**src/rtl/viterbi_pkg.sv**
```systemverilog
// Shared sizing constants and the sequencer state encoding for the Viterbi datapath.
package viterbi_pkg;
   localparam int WORD_NUM     = 16;
   localparam int WORD_NUM_BIT = 4;
   localparam int POS_NUM      = 11;
   localparam int POS_NUM_BIT  = 4;

   typedef enum logic [2:0] {
      S_IDLE,
      S_INIT,
      S_RECUR,
      S_FINAL,
      S_BACKTRACK,
      S_DONE
   } vseq_state_t;
endpackage

```
**src/rtl/pos_wrap_counter.sv**
```systemverilog
// POS tag counter: clear > load > increment, wrapping at POS_num-1; registered, 1-cycle update.
// wrap is a flag decoded from the current count, so it is valid in the same cycle as the count.
module pos_wrap_counter
   import viterbi_pkg::*;
#(
   parameter int POS_num     = POS_NUM,
   parameter int POS_num_bit = POS_NUM_BIT
) (
   input  logic                   clk,
   input  logic                   rst,
   input  logic                   en,
   input  logic                   clr,
   input  logic                   load,
   input  logic [POS_num_bit-1:0] load_val,
   output logic [POS_num_bit-1:0] cnt,
   output logic                   wrap
);
   localparam logic [POS_num_bit-1:0] CNT_MAX = POS_num_bit'(POS_num - 1);

   assign wrap = (cnt == CNT_MAX);

   always_ff @(posedge clk or posedge rst) begin
      if (rst)
         cnt <= '0;
      else if (clr)
         cnt <= '0;
      else if (load)
         cnt <= load_val;
      else if (en)
         cnt <= wrap ? '0 : cnt + 1'b1;
   end
endmodule

```
**src/rtl/viterbi_sequencer.sv**
```systemverilog
// Trellis walk scheduler (INIT, RECUR, FINAL, optional BACKTRACK when VITERBI_BACKTRACK_EN is defined).
// Registered state outputs, one step per cycle; stall holds all state and masks every strobe.
module viterbi_sequencer
   import viterbi_pkg::*;
#(
   parameter int word_num     = WORD_NUM,
   parameter int word_num_bit = WORD_NUM_BIT,
   parameter int POS_num      = POS_NUM,
   parameter int POS_num_bit  = POS_NUM_BIT
) (
   input  logic                    clk,
   input  logic                    reset_viterbi_sequencer,
   input  logic                    start,
   input  logic [word_num_bit:0]   word_count,
   input  logic                    stall,
   input  logic [POS_num_bit-1:0]  best_last_pos,
   input  logic [POS_num_bit-1:0]  bp_data,
   output logic                    busy,
   output logic                    done,
   output logic [word_num_bit-1:0] word_idx,
   output logic [POS_num_bit-1:0]  cur_pos,
   output logic [POS_num_bit-1:0]  prev_pos,
   output logic                    init_valid,
   output logic                    acc_valid,
   output logic                    acc_first,
   output logic                    acc_last,
   output logic                    bt_valid
);
   localparam logic [word_num_bit:0] WORD_MAX = (word_num_bit + 1)'(word_num);

   vseq_state_t             state, state_nxt;
   logic [word_num_bit-1:0] word_q, word_nxt;
   logic [word_num_bit-1:0] last_q, last_nxt;
   logic [word_num_bit:0]   wc_clamp;
   logic                    prev_en, prev_clr, prev_wrap;
   logic                    cur_en, cur_clr, cur_load, cur_wrap;
   logic [POS_num_bit-1:0]  cur_load_val;

   assign wc_clamp = (word_count > WORD_MAX) ? WORD_MAX : word_count;

   always_ff @(posedge clk or posedge reset_viterbi_sequencer) begin
      if (reset_viterbi_sequencer) begin
         state  <= S_IDLE;
         word_q <= '0;
         last_q <= '0;
      end else begin
         state  <= state_nxt;
         word_q <= word_nxt;
         last_q <= last_nxt;
      end
   end

   always_comb begin
      state_nxt = state;
      word_nxt  = word_q;
      last_nxt  = last_q;
      prev_en   = 1'b0;
      prev_clr  = 1'b0;
      cur_en    = 1'b0;
      cur_clr   = 1'b0;
      cur_load  = 1'b0;
      if (!stall) begin
         case (state)
            S_IDLE: begin
               if (start) begin
                  prev_clr = 1'b1;
                  cur_clr  = 1'b1;
                  word_nxt = '0;
                  if (word_count == '0) begin
                     state_nxt = S_DONE;
                  end else begin
                     last_nxt  = word_num_bit'(wc_clamp - 1'b1);
                     state_nxt = S_INIT;
                  end
               end
            end
            S_INIT: begin
               cur_en = 1'b1;
               if (cur_wrap) begin
                  if (last_q != '0) begin
                     word_nxt  = word_num_bit'(1);
                     state_nxt = S_RECUR;
                  end else begin
                     state_nxt = S_FINAL;
                  end
               end
            end
            S_RECUR: begin
               // prev_pos is innermost; cur_pos and word_idx advance on its carry
               prev_en = 1'b1;
               cur_en  = prev_wrap;
               if (prev_wrap && cur_wrap) begin
                  if (word_q == last_q)
                     state_nxt = S_FINAL;
                  else
                     word_nxt = word_q + 1'b1;
               end
            end
`ifdef VITERBI_BACKTRACK_EN
            S_FINAL: begin
               cur_load  = 1'b1;
               word_nxt  = last_q;
               state_nxt = S_BACKTRACK;
            end
            S_BACKTRACK: begin
               cur_load = 1'b1;
               word_nxt = word_q - 1'b1;
               if (word_q == '0)
                  state_nxt = S_DONE;
            end
`else
            S_FINAL: begin
               state_nxt = S_DONE;
            end
`endif
            S_DONE: begin
               prev_clr  = 1'b1;
               cur_clr   = 1'b1;
               word_nxt  = '0;
               state_nxt = S_IDLE;
            end
            default: begin
               state_nxt = S_IDLE;
            end
         endcase
      end
   end

`ifdef VITERBI_BACKTRACK_EN
   assign cur_load_val = (state == S_FINAL) ? best_last_pos : bp_data;
   assign bt_valid     = (state == S_BACKTRACK) && !stall;
`else
   logic unused_bt_inputs;
   assign unused_bt_inputs = ^{best_last_pos, bp_data};
   assign cur_load_val     = '0;
   assign bt_valid         = 1'b0;
`endif

   pos_wrap_counter #(.POS_num(POS_num), .POS_num_bit(POS_num_bit)) u_prev_cnt (
      .clk      (clk),
      .rst      (reset_viterbi_sequencer),
      .en       (prev_en),
      .clr      (prev_clr),
      .load     (1'b0),
      .load_val ('0),
      .cnt      (prev_pos),
      .wrap     (prev_wrap)
   );

   pos_wrap_counter #(.POS_num(POS_num), .POS_num_bit(POS_num_bit)) u_cur_cnt (
      .clk      (clk),
      .rst      (reset_viterbi_sequencer),
      .en       (cur_en),
      .clr      (cur_clr),
      .load     (cur_load),
      .load_val (cur_load_val),
      .cnt      (cur_pos),
      .wrap     (cur_wrap)
   );

   assign word_idx   = word_q;
   assign busy       = (state != S_IDLE);
   assign done       = (state == S_DONE) && !stall;
   assign init_valid = (state == S_INIT) && !stall;
   assign acc_valid  = (state == S_RECUR) && !stall;
   assign acc_first  = acc_valid && (prev_pos == '0);
   assign acc_last   = acc_valid && prev_wrap;
endmodule

```
**config.mk**
```make
export PLATFORM = asap7
export DESIGN_NAME = viterbi_sequencer
export DESIGN_NICKNAME = d
export VERILOG_FILES = /design/src/rtl/viterbi_pkg.sv /design/src/rtl/pos_wrap_counter.sv /design/src/rtl/viterbi_sequencer.sv
export SDC_FILE = /design/constraint.sdc
export NUM_CORES = 1
export LEC_CHECK = 0
export ABC_AREA = 1
export BUFFER_PORTS_ARGS = -buffer_cell BUFx2_ASAP7_75t_R
export CORE_MARGIN = 3
export CORE_UTILIZATION = 37
export CORNER = TC
export DETAILED_ROUTE_END_ITERATION = 10
export SETUP_SLACK_MARGIN = 5.0
export SLEW_MARGIN = 20
export SYNTH_ARGS = -nofsm -noshare
export SYNTH_HDL_FRONTEND = slang
export SYNTH_SLANG_ARGS = --single-unit
```
**constraint.sdc**
```tcl
# times in ps, capacitances in fF
create_clock -name clk -period 372 [get_ports clk]
set_input_delay 55.8 -clock clk [delete_from_list [all_inputs] [get_ports clk]]
set_output_delay 55.8 -clock clk [all_outputs]
set_load 2 [all_outputs]
```
**asap7_excerpts/config.mk**
```make
# Some lines of asap7/config.mk
# A value set with ?= is a default, which the design's own settings replace.
export DONT_USE_CELLS          = *x1p*_ASAP7* *xp*_ASAP7*
export DONT_USE_CELLS          += SDF* ICG*
export PLACE_DENSITY ?= 0.60
export MIN_ROUTING_LAYER       ?= M2
export MIN_CLK_ROUTING_LAYER   ?= M4
export MAX_ROUTING_LAYER       ?= M7
```
**asap7_excerpts/tech.lef**
```lef
# Some lines of asap7/lef/asap7_tech_1x_201209.lef
LAYER M1
  TYPE ROUTING ;
  DIRECTION VERTICAL ;
  PITCH 0.036 ;
  WIDTH 0.018 ;
END M1
LAYER M2
  TYPE ROUTING ;
  DIRECTION HORIZONTAL ;
  WIDTH 0.018 ;
  PITCH 0.045 0.036 ;
END M2
LAYER M3
  TYPE ROUTING ;
  DIRECTION VERTICAL ;
  PITCH 0.036 ;
  WIDTH 0.018 ;
END M3
LAYER M4
  TYPE ROUTING ;
  DIRECTION HORIZONTAL ;
  PITCH 0.048 ;
  WIDTH 0.024 ;
END M4
LAYER M5
  TYPE ROUTING ;
  DIRECTION VERTICAL ;
  PITCH 0.048 ;
  WIDTH 0.024 ;
END M5
LAYER M6
  TYPE ROUTING ;
  DIRECTION HORIZONTAL ;
  PITCH 0.064 ;
  WIDTH 0.032 ;
END M6
LAYER M7
  TYPE ROUTING ;
  DIRECTION VERTICAL ;
  PITCH 0.064 ;
  WIDTH 0.032 ;
  TYPE ROUTING ;
  DIRECTION VERTICAL ;
END M7
# Some lines of asap7/lef/asap7sc7p5t_28_R_1x_220121a.lef
SITE asap7sc7p5t
  CLASS CORE ;
  SIZE 0.054 BY 0.270 ;
END asap7sc7p5t
```
**asap7_excerpts/setRC.tcl**
```tcl
# Some lines of asap7/setRC.tcl
# kohm/um and fF/um, for estimates until the routed wires are extracted.
set_layer_rc -layer M2 -resistance 4.62311E-02 -capacitance 1.84542E-01
set_layer_rc -layer M3 -resistance 3.63251E-02 -capacitance 1.53955E-01
set_layer_rc -layer M4 -resistance 2.03083E-02 -capacitance 1.89434E-01
set_layer_rc -layer M5 -resistance 1.93005E-02 -capacitance 1.71593E-01
set_layer_rc -layer M6 -resistance 1.18619E-02 -capacitance 1.76146E-01
set_layer_rc -layer M7 -resistance 1.25311E-02 -capacitance 1.47030E-01
set_wire_rc -signal -resistance 3.23151E-02 -capacitance 1.73323E-01
set_wire_rc -clock -resistance 5.13971E-02 -capacitance 1.44549E-01
```
**asap7_excerpts/cells.lib**
```liberty
/* Parts of the Liberty data used for synthesis and timing (excerpt, values as in the source).
   Cells: for some kinds of gate, the type with the most instances after synthesis of the first run.
   Some cells of the worst setup path after synthesis of the first run are included. Delay tables
   are given for some arcs of that path. All files have the units and conditions of the first. Other
   cells, attributes and tables are omitted. */
/* asap7/lib/NLDM/asap7sc7p5t_INVBUF_RVT_TT_nldm_220122.lib.gz */
library (asap7sc7p5t_INVBUF_RVT_TT_nldm_211120) {
  delay_model : table_lookup;
  capacitive_load_unit (1,ff);
  leakage_power_unit : "1pW";
  time_unit : "1ps";
  voltage_unit : "1V";
  input_threshold_pct_fall : 50;
  input_threshold_pct_rise : 50;
  nom_temperature : 25;
  nom_voltage : 0.7;
  output_threshold_pct_fall : 50;
  output_threshold_pct_rise : 50;
  slew_lower_threshold_pct_fall : 10;
  slew_lower_threshold_pct_rise : 10;
  slew_upper_threshold_pct_fall : 90;
  slew_upper_threshold_pct_rise : 90;
  operating_conditions (PVT_0P7V_25C) {
    process : 1;
    temperature : 25;
    voltage : 0.7;
  }
  lu_table_template (delay_template_7x7_x1) {
    variable_1 : input_net_transition;
    variable_2 : total_output_net_capacitance;
  }
  cell (INVx1_ASAP7_75t_R) {
    area : 0.04374;
    leakage_power () {
      value : 51.1588;
    }
    pin (Y) {
      direction : output;
      function : "!A";
    }
    pin (A) {
      direction : input;
      capacitance : 0.619928;
      rise_capacitance : 0.619928;
      fall_capacitance : 0.619647;
    }
  }
  cell (INVx4_ASAP7_75t_R) {
    area : 0.08748;
    pin (Y) {
      direction : output;
      function : "!A";
      timing () {
        related_pin : "A";
        timing_sense : negative_unate;
        timing_type : combinational;
        cell_fall (delay_template_7x7_x1) {
          index_1 ("5, 10, 20, 40, 80, 160, 320");
          index_2 ("2.88, 5.76, 11.52, 23.04, 46.08, 92.16, 184.32");
          values ( \
            "5.77387, 8.1719, 12.8876, 22.3056, 41.0858, 78.6737, 153.832", \
            "7.3937, 9.92727, 14.6436, 24.0479, 42.7903, 80.4096, 155.504", \
            "9.68742, 13.0611, 18.2537, 27.7135, 46.4989, 84.037, 159.265", \
            "12.6876, 17.405, 24.3913, 34.9901, 53.5655, 91.2315, 166.59", \
            "16.5167, 23.0462, 32.7445, 46.9008, 68.0923, 105.41, 180.271", \
            "21.3209, 30.2569, 43.6063, 62.9161, 92.1205, 134.655, 209.699", \
            "26.8802, 39.1896, 57.7266, 84.6504, 124.323, 182.389, 268.219" \
          );
        }
      }
    }
    pin (A) {
      direction : input;
      capacitance : 2.33645;
      rise_capacitance : 2.3361;
      fall_capacitance : 2.33645;
    }
  }
}
/* asap7/lib/NLDM/asap7sc7p5t_SEQ_RVT_TT_nldm_220123.lib */
library (asap7sc7p5t_SEQ_RVT_TT_nldm_220123) {
  cell (DFFASRHQNx1_ASAP7_75t_R) {
    area : 0.37908;
    leakage_power () {
      value : 288.555;
    }
    pin (QN) {
      direction : output;
      function : "IQN";
    }
    pin (CLK) {
      direction : input;
      capacitance : 0.462899;
      rise_capacitance : 0.462899;
      fall_capacitance : 0.461096;
    }
    pin (D) {
      direction : input;
      capacitance : 0.561679;
      rise_capacitance : 0.561679;
      fall_capacitance : 0.558755;
    }
    pin (RESETN) {
      direction : input;
      capacitance : 0.73979;
      rise_capacitance : 0.73979;
      fall_capacitance : 0.737324;
    }
    pin (SETN) {
      direction : input;
      capacitance : 1.07945;
      rise_capacitance : 1.07724;
      fall_capacitance : 1.07945;
    }
    ff (IQN,IQNN) {
      clear : "!SETN";
      clocked_on : "CLK";
      next_state : "!D";
      preset : "!RESETN";
    }
  }
}
/* asap7/lib/NLDM/asap7sc7p5t_SIMPLE_RVT_TT_nldm_211120.lib.gz */
library (asap7sc7p5t_SIMPLE_RVT_TT_nldm_211120) {
  lu_table_template (delay_template_7x7_x1) {
    variable_1 : input_net_transition;
    variable_2 : total_output_net_capacitance;
  }
  cell (NAND2x1_ASAP7_75t_R) {
    area : 0.08748;
    leakage_power () {
      value : 91.2355;
    }
    pin (Y) {
      direction : output;
      function : "(!A) + (!B)";
    }
    pin (A) {
      direction : input;
      capacitance : 0.990183;
      rise_capacitance : 0.990183;
      fall_capacitance : 0.953971;
    }
    pin (B) {
      direction : input;
      capacitance : 0.990331;
      rise_capacitance : 0.988843;
      fall_capacitance : 0.990331;
    }
  }
  cell (NAND2x2_ASAP7_75t_R) {
    area : 0.1458;
    pin (Y) {
      direction : output;
      function : "(!A) + (!B)";
      timing () {
        related_pin : "B";
        timing_sense : negative_unate;
        timing_type : combinational;
        cell_fall (delay_template_7x7_x1) {
          index_1 ("5, 10, 20, 40, 80, 160, 320");
          index_2 ("1.44, 2.88, 5.76, 11.52, 23.04, 46.08, 92.16");
          values ( \
            "6.6907, 8.81824, 12.998, 21.2762, 37.8452, 70.8431, 136.907", \
            "8.28015, 10.4692, 14.6821, 22.9604, 39.4887, 72.4821, 138.552", \
            "10.3667, 13.2746, 17.8812, 26.0806, 42.7069, 75.7396, 141.691", \
            "13.0418, 17.0663, 23.338, 32.9277, 49.4609, 82.2981, 148.243", \
            "16.1875, 21.5632, 30.1308, 43.3229, 62.8955, 95.7651, 161.889", \
            "19.5109, 26.8865, 38.7054, 56.6255, 83.0097, 122.877, 189.065", \
            "21.7025, 32.0302, 47.9906, 72.6383, 109.152, 162.403, 242.43" \
          );
        }
      }
    }
    pin (A) {
      direction : input;
      capacitance : 1.92205;
      rise_capacitance : 1.92205;
      fall_capacitance : 1.84754;
    }
    pin (B) {
      direction : input;
      capacitance : 2.03952;
      rise_capacitance : 2.03814;
      fall_capacitance : 2.03952;
    }
  }
}
```
Use of the excerpt's cells after synthesis of the first run.
Instances and area: INVx1 (count 29, total area 1.268 um2); NAND2x1 (count 24, total area 2.100 um2); DFFASRHQNx1 (count 19, total area 7.203 um2); NAND2x2 (count 5, total area 0.729 um2); INVx4 (count 1, total area 0.087 um2); types not in the excerpt (26) (count 106, total area 12.160 um2); all cells (count 184, total area 23.547 um2).

Cell delays on the worst setup path before layout of the first run. No wires, ideal clock.

Kind: reg2reg. Launch clock arrival: 0.0 ps.

Arcs: DFFASRHQNx1 (pins CLK to QN, edge in and out rise to rise, input transition 0.0 ps, fanout 5, load capacitance 7.45 fF, cell delay 84.5 ps); NAND2x2 (pins B to Y, edge in and out rise to fall, input transition 77.1 ps, fanout 3, load capacitance 5.20 fF, cell delay 28.0 ps); NOR2x2 (pins B to Y, edge in and out fall to rise, input transition 34.2 ps, fanout 3, load capacitance 4.30 fF, cell delay 22.6 ps); INVx4 (pins A to Y, edge in and out rise to fall, input transition 28.9 ps, fanout 4, load capacitance 5.21 fF, cell delay 14.2 ps); OAI21x1 (pins A1 to Y, edge in and out fall to rise, input transition 15.5 ps, fanout 6, load capacitance 6.84 fF, cell delay 37.6 ps); INVx3 (pins A to Y, edge in and out rise to fall, input transition 65.9 ps, fanout 4, load capacitance 4.19 fF, cell delay 20.6 ps); NAND2x2 (pins A to Y, edge in and out fall to rise, input transition 23.4 ps, fanout 5, load capacitance 5.99 fF, cell delay 26.3 ps); NAND2x2 (pins B to Y, edge in and out rise to fall, input transition 34.9 ps, fanout 1, load capacitance 1.25 fF, cell delay 11.9 ps); OAI21x1 (pins B to Y, edge in and out fall to rise, input transition 13.5 ps, fanout 1, load capacitance 0.56 fF, cell delay 8.1 ps).

Arrival time: 253.8 ps. Data required time: 344.0 ps. Setup slack: 90.3 ps.

==> flow_summary.json, run 1 <==
{
  "status": "finished, final reports clean",
  "n_antenna_cell": 0,
  "crit_buf_inv": 2,
  "grtUsageTotal": 0.0280,
  "fin_tns_setup_ps": 0,
  "synth_top_cell_by_area": "DFFASRHQNx1",
  "syn_area_per_cell_um2": 0.128,
  "cp-end-kind": "output pin",
  "place_inst": 282,
  "setup_violations": 0,
  "worst_path_max_delay_cell": "DFFASRHQNx1",
  "min_period_over_period": 0.928,
  "dp_slack_ps": 71.0,
  "post_cts_resized": 0,
  "die_y_um": 14.0,
  "layout_setup_ws_ps": 26.8,
  "holdWs_ps": 38.2,
  "drtIter0Drc": 15,
  "final_cell_mix": "BUFx2 (30), INVx1 (29), NAND2x1 (24)",
  "path_cells": "NAND3x2, NOR2x2, NAND2x2, INVx1, BUFx2",
  "instances_no_fill": 286,
  "die_x_um": 14.0,
  "tightest_slew_ps": 161,
  "overflow": 0,
  "cp.arrival_ps": 289,
  "drive_above_1_share": 0.309,
  "maxSlewViolCount": 0,
  "final_area_um2": 28.0,
  "synth-seq-cells": 19,
  "synth_warnings": 1,
  "die_area_um2": 195,
  "ant_nets": 0,
  "grt_pass1_wl_um": 705,
  "seqPwrFrac": 0.284,
  "synth_cells": 184,
  "period_minus_slack_ps": 345,
  "p_per_area_nw_per_um2": 16500,
  "grt_max_degree": 20,
  "placed_area_um2": 27.7,
  "final_common_cell": "BUFx2",
  "clkLatencyLatePin_ps": 46,
  "required_ps": 316,
  "gp_congestion": 0.513,
  "cts_buffers": 3,
  "fmax_mhz": 2900,
  "grt_pass1_vias": 1471,
  "cpPeakStageDelay_ps": 97,
  "async_flop_share": 1.00,
  "totalWireLength_um": 424,
  "yosysTopAreaCellShare": 0.306,
  "ios": 36,
  "path_delay_family": "simple AND/OR/NAND/NOR gates",
  "fillers": 335,
  "vdd_drop_max_v": 0.00274,
  "fin_skew_ps": 3.47,
  "synth_area_leaders": "DFFASRHQNx1 (31%), NAND2x1 (8.9%), OAI21x1 (6.4%)",
  "detailed_place_hpwl_um": 367,
  "initial_utilization": 0.392,
  "portBuffers": 26,
  "final_util": 0.466,
  "clk_pin_slew_ps": 33,
  "yosysSeqAreaShare": 0.306,
  "area_growth_pct": 18.9,
  "clk_path_buf_depth": 2,
  "via_per_inst": 5.28,
  "p_clk_frac": 0.064,
  "firstDrtPassIters": 3,
  "slew_headroom": 0.497,
  "rsz0062_at_grt": "false",
  "p_comb_frac": 0.651,
  "startpoint_type": "register",
  "htree_levels": 1,
  "drv_cap": 0,
  "cts.sinks": 19,
  "finalHoldViolations": 0,
  "p_leak_nw": 19.3,
  "switching_share": 0.511,
  "rows": 28,
  "fin_total_pwr_uw": 462,
  "p_switching_uw": 236,
  "postCtsHoldBufs": 0,
  "core-area_um2": 60.0,
  "cellInternalPower_uw": 226,
  "synthFlopType": "DFFASRHQNx1",
  "regArea_um2": 7.20,
  "worstPathMaxFanout": 7,
  "critical_path_class": "register to output pin",
  "cts_tree": "done",
  "wl_per_cell_um": 1.48,
  "nets": 248,
  "drc": 0,
  "multiInputGateArea_um2": 14.4,
  "yosysUniqueCellTypes": 31,
  "cts_root_buf": "BUFx2",
  "cts_setup_buffers": 0,
  "vias": 1510,
  "hold_class": "primary input to register",
  "netlist_area_um2": 23.5
}
==> per-layer routing <==
metal	up-vias	track usage	routed length, µm
M1	646	-	-
M2	812	0.0610	181
M3	35	0.0516	188
M4	17	0.0107	30
M5	0	0.0131	23
M6	0	0	0
M7	-	0	0
==> sequential cells by signal, indices dropped and copies added (netlist names) <==
signal and flops:
last_q 4, state 3, u_cur_cnt.cnt 4, u_prev_cnt.cnt 4, word_idx 4
==> final cells by class <==
| cell class | count | share of cell area |
|---|---|---|
| well taps | 56 | 0.0583 |
| multi-input cells | 127 | 0.516 |
| inverters | 34 | 0.0589 |
| flip-flops and latches | 19 | 0.257 |
| tie cells | 20 | 0.0313 |
| repair buffers | 26 | 0.0677 |
| clock buffers | 4 | 0.0104 |
==> power by group through the flow <==
stage | Combinational (mW) | Sequential (mW) | Clock (mW)
after floorplan | 0.263 | 0.129 | 0
after global placement | 0.304 | 0.134 | 0
after detailed placement | 0.305 | 0.133 | 0
after CTS | 0.306 | 0.132 | 0.0306
after global routing | 0.320 | 0.135 | 0.0322
final | 0.301 | 0.131 | 0.0297
==> synthesized netlist by cell type, drive strengths merged (2+ instances only) <==
cell / instances
XNOR2: 5
NAND3: 10
OAI21: 13
AND2: 8
NOR3: 2
NAND2: 29
OR3: 3
AOI21: 9
INV: 34
NOR2: 20
DFFASRHQN: 19
AND3: 6
OA21: 4
XOR2: 6
AO21: 9
BUF: 2
==> worst min-delay path: cells and delay by family <==
kind	cells	cell delay, ps
AND/OR/NAND/NOR	1	25
buffers and inverters	1	16
AO/OA/AOI/OAI	1	8
==> worst paths after layout <==
path | startpoint | end | slack [ps] | cells past startpoint
min reg2reg | u_cur_cnt.cnt[3]$_DFFE_PP0P_ | u_cur_cnt.cnt[3]$_DFFE_PP0P_ | 57 | 1
max | state[0]$_DFFE_PP0P_ | acc_last | 27 | 5
min | word_count[0] | last_q[0]$_DFFE_PP0P_ | 38 | 3
max reg2reg | state[0]$_DFFE_PP0P_ | u_cur_cnt.cnt[3]$_DFFE_PP0P_ | 74 | 8
max in group asynchronous | reset_viterbi_sequencer | u_cur_cnt.cnt[2]$_DFFE_PP0P_ | 299 | 2
min in group asynchronous | reset_viterbi_sequencer | u_prev_cnt.cnt[3]$_DFFE_PP0P_ | 43 | 2
==> cell families after synthesis <==
kind of cell,Yosys count,synth area share
simple gates,79,0.367
compound gates,37,0.172
buf+inv,36,0.0768
flops,19,0.306
xor+xnor,11,0.0749
other cells,2,0.00372
Note: power is estimated with default switching activity, not from simulation.
==> run 2: changes to the inputs <==
- ABC_AREA: 1 -> 0
- CORE_UTILIZATION: 37 -> 31
- SETUP_SLACK_MARGIN: 5.0 -> 30.0
==> flow_summary.json, run 2 <==
{
  "status": "finished, final reports clean",
  "vias": 1589,
  "clkLatencyLatePin_ps": 47,
  "min_period_over_period": 0.884,
  "final_common_cell": "BUFx2",
  "slew_headroom": 0.486,
  "fillers": 361,
  "die_x_um": 14.2,
  "critical_path_class": "register to output pin",
  "firstDrtPassIters": 2,
  "p_leak_nw": 17.8,
  "yosysUniqueCellTypes": 36,
  "required_ps": 316,
  "die_y_um": 14.2,
  "grt_pass1_vias": 1478,
  "cts_root_buf": "BUFx2",
  "yosysTopAreaCellShare": 0.344,
  "post_cts_resized": 0,
  "path_delay_family": "simple AND/OR/NAND/NOR gates",
  "grt_pass1_wl_um": 719,
  "m4_length_um": 47,
  "r2r_end": "word_idx[0]$_DFFE_PP0P_",
  "tightest_slew_ps": 164,
  "min_path_cells": 3,
  "synth.top_cells.by_count": "DFFASRHQNx1 (19), INVx1 (19), AND3x1 (12)",
  "ant_nets": 0,
  "wl_m3_um": 218,
  "fmax_mhz": 3040,
  "drtIter0Drc": 47,
  "top_layer": "M5",
  "drv_cap": 0,
  "setup_violations": 0,
  "cpPeakStageDelay_ps": 68,
  "netlist_area_um2": 20.9,
  "grtUsageTotal": 0.0278,
  "holdPathEnd": "last_q[3]$_DFFE_PP0P_",
  "fin_total_pwr_uw": 413,
  "drive_above_1_share": 0.335,
  "rows": 29,
  "synth_top_cell_by_area": "DFFASRHQNx1",
  "synth_cells": 164,
  "totalWireLength_um": 452,
  "fin_tns_setup_ps": 0,
  "die_area_um2": 202,
  "synth_warnings": 1,
  "startpoint_type": "register",
  "synth_area_leaders": "DFFASRHQNx1 (34%), AOI21x1 (5.6%), AND3x1 (5.0%)",
  "hold_class": "primary input to register",
  "via_per_inst": 5.95,
  "cp-startpoint": "state[2]$_DFFE_PP0P_",
  "yosysSeqAreaShare": 0.344,
  "clk_pin_slew_ps": 34,
  "worstPathMaxFanout": 7,
  "core-area_um2": 63.8,
  "initial_utilization": 0.328,
  "cts_buffers": 3,
  "drc": 0,
  "cp-end-kind": "output pin",
  "synthFlopType": "DFFASRHQNx1",
  "final_util": 0.394,
  "fin_skew_ps": 4.01,
  "rr_worst_depth": 6,
  "reg2reg_setup_slack_ps": 95,
  "portBuffers": 26,
  "clk_path_buf_depth": 2,
  "path_cells": "NAND2x1, OR3x1, INVx2, AND5x1, BUFx2",
  "cts.sinks": 19,
  "final_cell_mix": "BUFx2 (30), INVx1 (19), DFFASRHQNx1 (19), TIEHIx1 (19), AND3x1 (12)",
  "worst_path_max_delay_cell": "DFFASRHQNx1",
  "cts_tree": "done",
  "finalHoldViolations": 0,
  "vdd_drop_max_v": 0.00276,
  "syn_area_per_cell_um2": 0.128,
  "ios": 36,
  "hold_start": "word_count[3]",
  "grt_max_degree": 20,
  "area_growth_pct": 20.3,
  "reg2reg_from": "state[2]$_DFFE_PP0P_",
  "htree_levels": 1,
  "detailed_place_hpwl_um": 363,
  "m2_length_um": 169,
  "gp_congestion": 0.526,
  "maxSlewViolCount": 0,
  "overflow": 0,
  "rsz0062_at_grt": "false",
  "crit_buf_inv": 2,
  "async_flop_share": 1.00,
  "wl_per_cell_um": 1.69,
  "period_minus_slack_ps": 329,
  "cp.arrival_ps": 273,
  "p_per_area_nw_per_um2": 16400,
  "synth-seq-cells": 19,
  "n_antenna_cell": 0,
  "nets": 227
}
## run 2: cell types whose count changed after synthesis, moves of 5 or more
cell and delta:
NAND2x1 -13, NAND3x1 -7, OAI21x1 -11, AND3x1 +7, INVx1 -10, OR4x1 +5
NOR2x1 -7, OR3x1 +8, NOR2x2 -6
## run 2: logic make-up after synthesis
logic type | Yosys count | synth area share
other | 2 | 0.00418
AOI/OAI and AO/OA | 38 | 0.200
and+or+nand+nor | 71 | 0.330
xor gates and xnor gates | 5 | 0.0383
buffers and inverters | 29 | 0.0836
DFF | 19 | 0.344
## run 2: layer usage
metal  GRT usage  vias to the layer above
M1             -                      633
M7             0                        -
M3        0.0543                       60
M4        0.0129                       17
M5       0.00928                        0
M2        0.0583                      879
M6             0                        0
## run 2: area by class of cell
class | count | area [µm²] | area share
clock buffers | 4 | 0.292 | 0.0116
repair buffers | 29 | 2.16 | 0.0857
flip-flops and latches | 19 | 7.20 | 0.286
tie cells | 20 | 0.875 | 0.0348
multi-input cells | 114 | 11.9 | 0.472
well taps | 58 | 1.69 | 0.0672
inverters | 23 | 1.06 | 0.0423
## run 2: worst max-delay path by stage
stage          cells after the start  slack [ps]                 endpoint
6_report                           5          43                acc_first
5_1_grt                            5          30                acc_first
4_1_cts                            5          40                acc_first
3_5_place_dp                       4          74                acc_first
3_3_place_gp                       4          74                acc_first
2_1_floorplan                      6         115  word_idx[1]$_DFFE_PP0P_
## run 2: power by group
group,switching (mW),leakage [nW],internal (mW)
clock network,0.0191,0.273,0.0110
logic,0.137,14.3,0.119
registers,0.0360,3.17,0.0914
## run 2: worst reg2reg max path, stage delays in order (launching register included)
cell	delay (ps)
DFFASRHQNx1	69
BUFx3	36
AND2x4	28
OA211x2	38
OAI22x1	40
AND3x1	38
AO21x2	17
## run 2: metrics by stage
step | hold slack, ps | cells | setup WS (ps) | area [µm²]
after floorplan | 60.8 | 182 | 115 | 21.7
after detailed placement | 64.7 | 262 | 74.5 | 24.8
final | 42.3 | 267 | 43.2 | 25.2
after CTS | 41.9 | 267 | 40.3 | 25.2
after global routing | 40.0 | 267 | 30.2 | 25.2
after global placement | 63.5 | 262 | 74.3 | 24.8
## run 2: timing repair
action	CTS	global route
hold buffers	0	0
setup endpoints to repair	1	0
setup buffers	1	0
==> run 3: changes to the inputs <==
- CTS_CLUSTER_DIAMETER: default -> 40
- RECOVER_POWER: default -> 100
==> flow_summary.json, run 3 (same netlist as run 2, synthesis figures left out) <==
{
  "p_leak_nw": 17.5,
  "period_minus_slack_ps": 337,
  "grt_pass1_vias": 1478,
  "dp_slack_ps": 74.5,
  "fin_total_pwr_uw": 409,
  "critical_path_class": "register to output pin",
  "drv_cap": 0,
  "cts_tree": "done",
  "die_x_um": 14.2,
  "post_cts_resized": 0,
  "p_per_area_nw_per_um2": 16300,
  "grtUsageTotal": 0.0278,
  "ant_nets": 0,
  "slew_headroom": 0.486,
  "finalHoldViolations": 0,
  "fin_tns_setup_ps": 0,
  "regArea_um2": 7.20,
  "required_ps": 316,
  "vias": 1592,
  "clk_path_buf_depth": 2,
  "cts.sinks": 19,
  "min_period_over_period": 0.905,
  "hold_class": "primary input to register",
  "cts_buffers": 3,
  "totalWireLength_um": 449,
  "cts_root_buf": "BUFx2",
  "firstDrtPassIters": 3,
  "holdWs_ps": 42.7,
  "place_inst": 262,
  "die_y_um": 14.2,
  "final_common_cell": "BUFx2",
  "holdPathEnd": "last_q[3]$_DFFE_PP0P_",
  "rsz0062_at_grt": "false",
  "status": "finished, final reports clean",
  "reg2reg_from": "state[2]$_DFFE_PP0P_",
  "nets": 227,
  "r2r_end": "word_idx[1]$_DFFE_PP0P_",
  "final_cell_mix": "BUFx2 (31), INVx1 (21), DFFASRHQNx1 (19), TIEHIx1 (19), AND3x1 (13)",
  "gp_congestion": 0.526,
  "overflow": 0,
  "fin_skew_ps": 3.81,
  "setup_violations": 0,
  "instances_no_fill": 267,
  "clk_pin_slew_ps": 34,
  "portBuffers": 26,
  "cp.arrival_ps": 281,
  "worstPathMaxFanout": 7,
  "n_antenna_cell": 0,
  "drc": 0,
  "final_util": 0.392,
  "core-area_um2": 63.8,
  "vdd_drop_max_v": 0.00267,
  "reg2reg_setup_slack_ps": 77,
  "wl_per_cell_um": 1.68,
  "fillers": 361,
  "maxSlewViolCount": 0,
  "die_area_um2": 202,
  "area_growth_pct": 19.7,
  "final_area_um2": 25.0,
  "drtIter0Drc": 49,
  "startpoint_type": "register",
  "grt_pass1_wl_um": 719,
  "multiInputGateArea_um2": 11.8,
  "ios": 36,
  "rr_worst_depth": 6,
  "via_per_inst": 5.96,
  "htree_levels": 1,
  "hold_start": "word_count[3]",
  "detailed_place_hpwl_um": 363,
  "fmax_mhz": 2970,
  "initial_utilization": 0.328,
  "grt_max_degree": 20,
  "layout_setup_ws_ps": 35.3,
  "rows": 29,
  "clkLatencyLatePin_ps": 47,
  "cp-end-kind": "output pin",
  "tightest_slew_ps": 164,
  "drive_above_1_share": 0.316,
  "min_path_cells": 3,
  "placed_area_um2": 24.8
}
==> run 3: cell count changes in the layout (fill, tap and decap cells not counted) <==
cell and change:
INVx1 +2, INVx2 -2, AND2x2 +1, AND2x4 -1, AND3x1 +1, AND3x2 -1
AND4x1 +1, AND4x2 -1, BUFx2 +1, BUFx3 -1
==> run 3: power by group <==
group / internal [mW] / leakage, nW / switching [mW]
clock: 0.0110 / 0.273 / 0.0190
sequential: 0.0914 / 3.17 / 0.0358
combinational: 0.116 / 14.0 / 0.136
==> run 3: layout make-up <==
class                           count  area share
Clock buffer                        4      0.0116
Sequential cell                    19       0.288
Multi-Input combinational cell    114       0.471
Tie cell                           20      0.0349
Timing Repair Buffer               29      0.0856
Tap cell                           58      0.0676
Inverter                           23      0.0414
==> run 3: critical path: stages, from the launching register on <==
cell	delay (ps)
DFFASRHQNx1	67
NAND2x1	17
OR3x1	50
INVx1	31
AND5x1	45
BUFx2	23
==> run 3: how the worst max path moves through the flow <==
stage	cells past startpoint	slack, ps	to	startpoint
2_1_floorplan	6	115	word_idx[1]$_DFFE_PP0P_	state[2]$_DFFE_PP0P_
3_3_place_gp	4	74	acc_first	state[1]$_DFFE_PP0P_
3_5_place_dp	4	74	acc_first	state[1]$_DFFE_PP0P_
4_1_cts	5	40	acc_first	state[0]$_DFFE_PP0P_
5_1_grt	5	21	acc_first	state[0]$_DFFE_PP0P_
6_report	5	35	acc_first	state[0]$_DFFE_PP0P_
==> run 3: layer usage <==
metal  part of all wire  track usage  routed length [µm]
M7                    0            0                   0
M6                    0            0                   0
M5                0.036      0.00928                  16
M4                 0.11       0.0129                  49
M3                 0.48       0.0543                 216
M2                 0.37       0.0583                 168
==> run 3: what timing repair did <==
item | 4_1_cts | 5_1_grt
setup buffers | 1 | 0
hold buffers | 0 | 0
endpoints found under the setup margin | 1 | 0
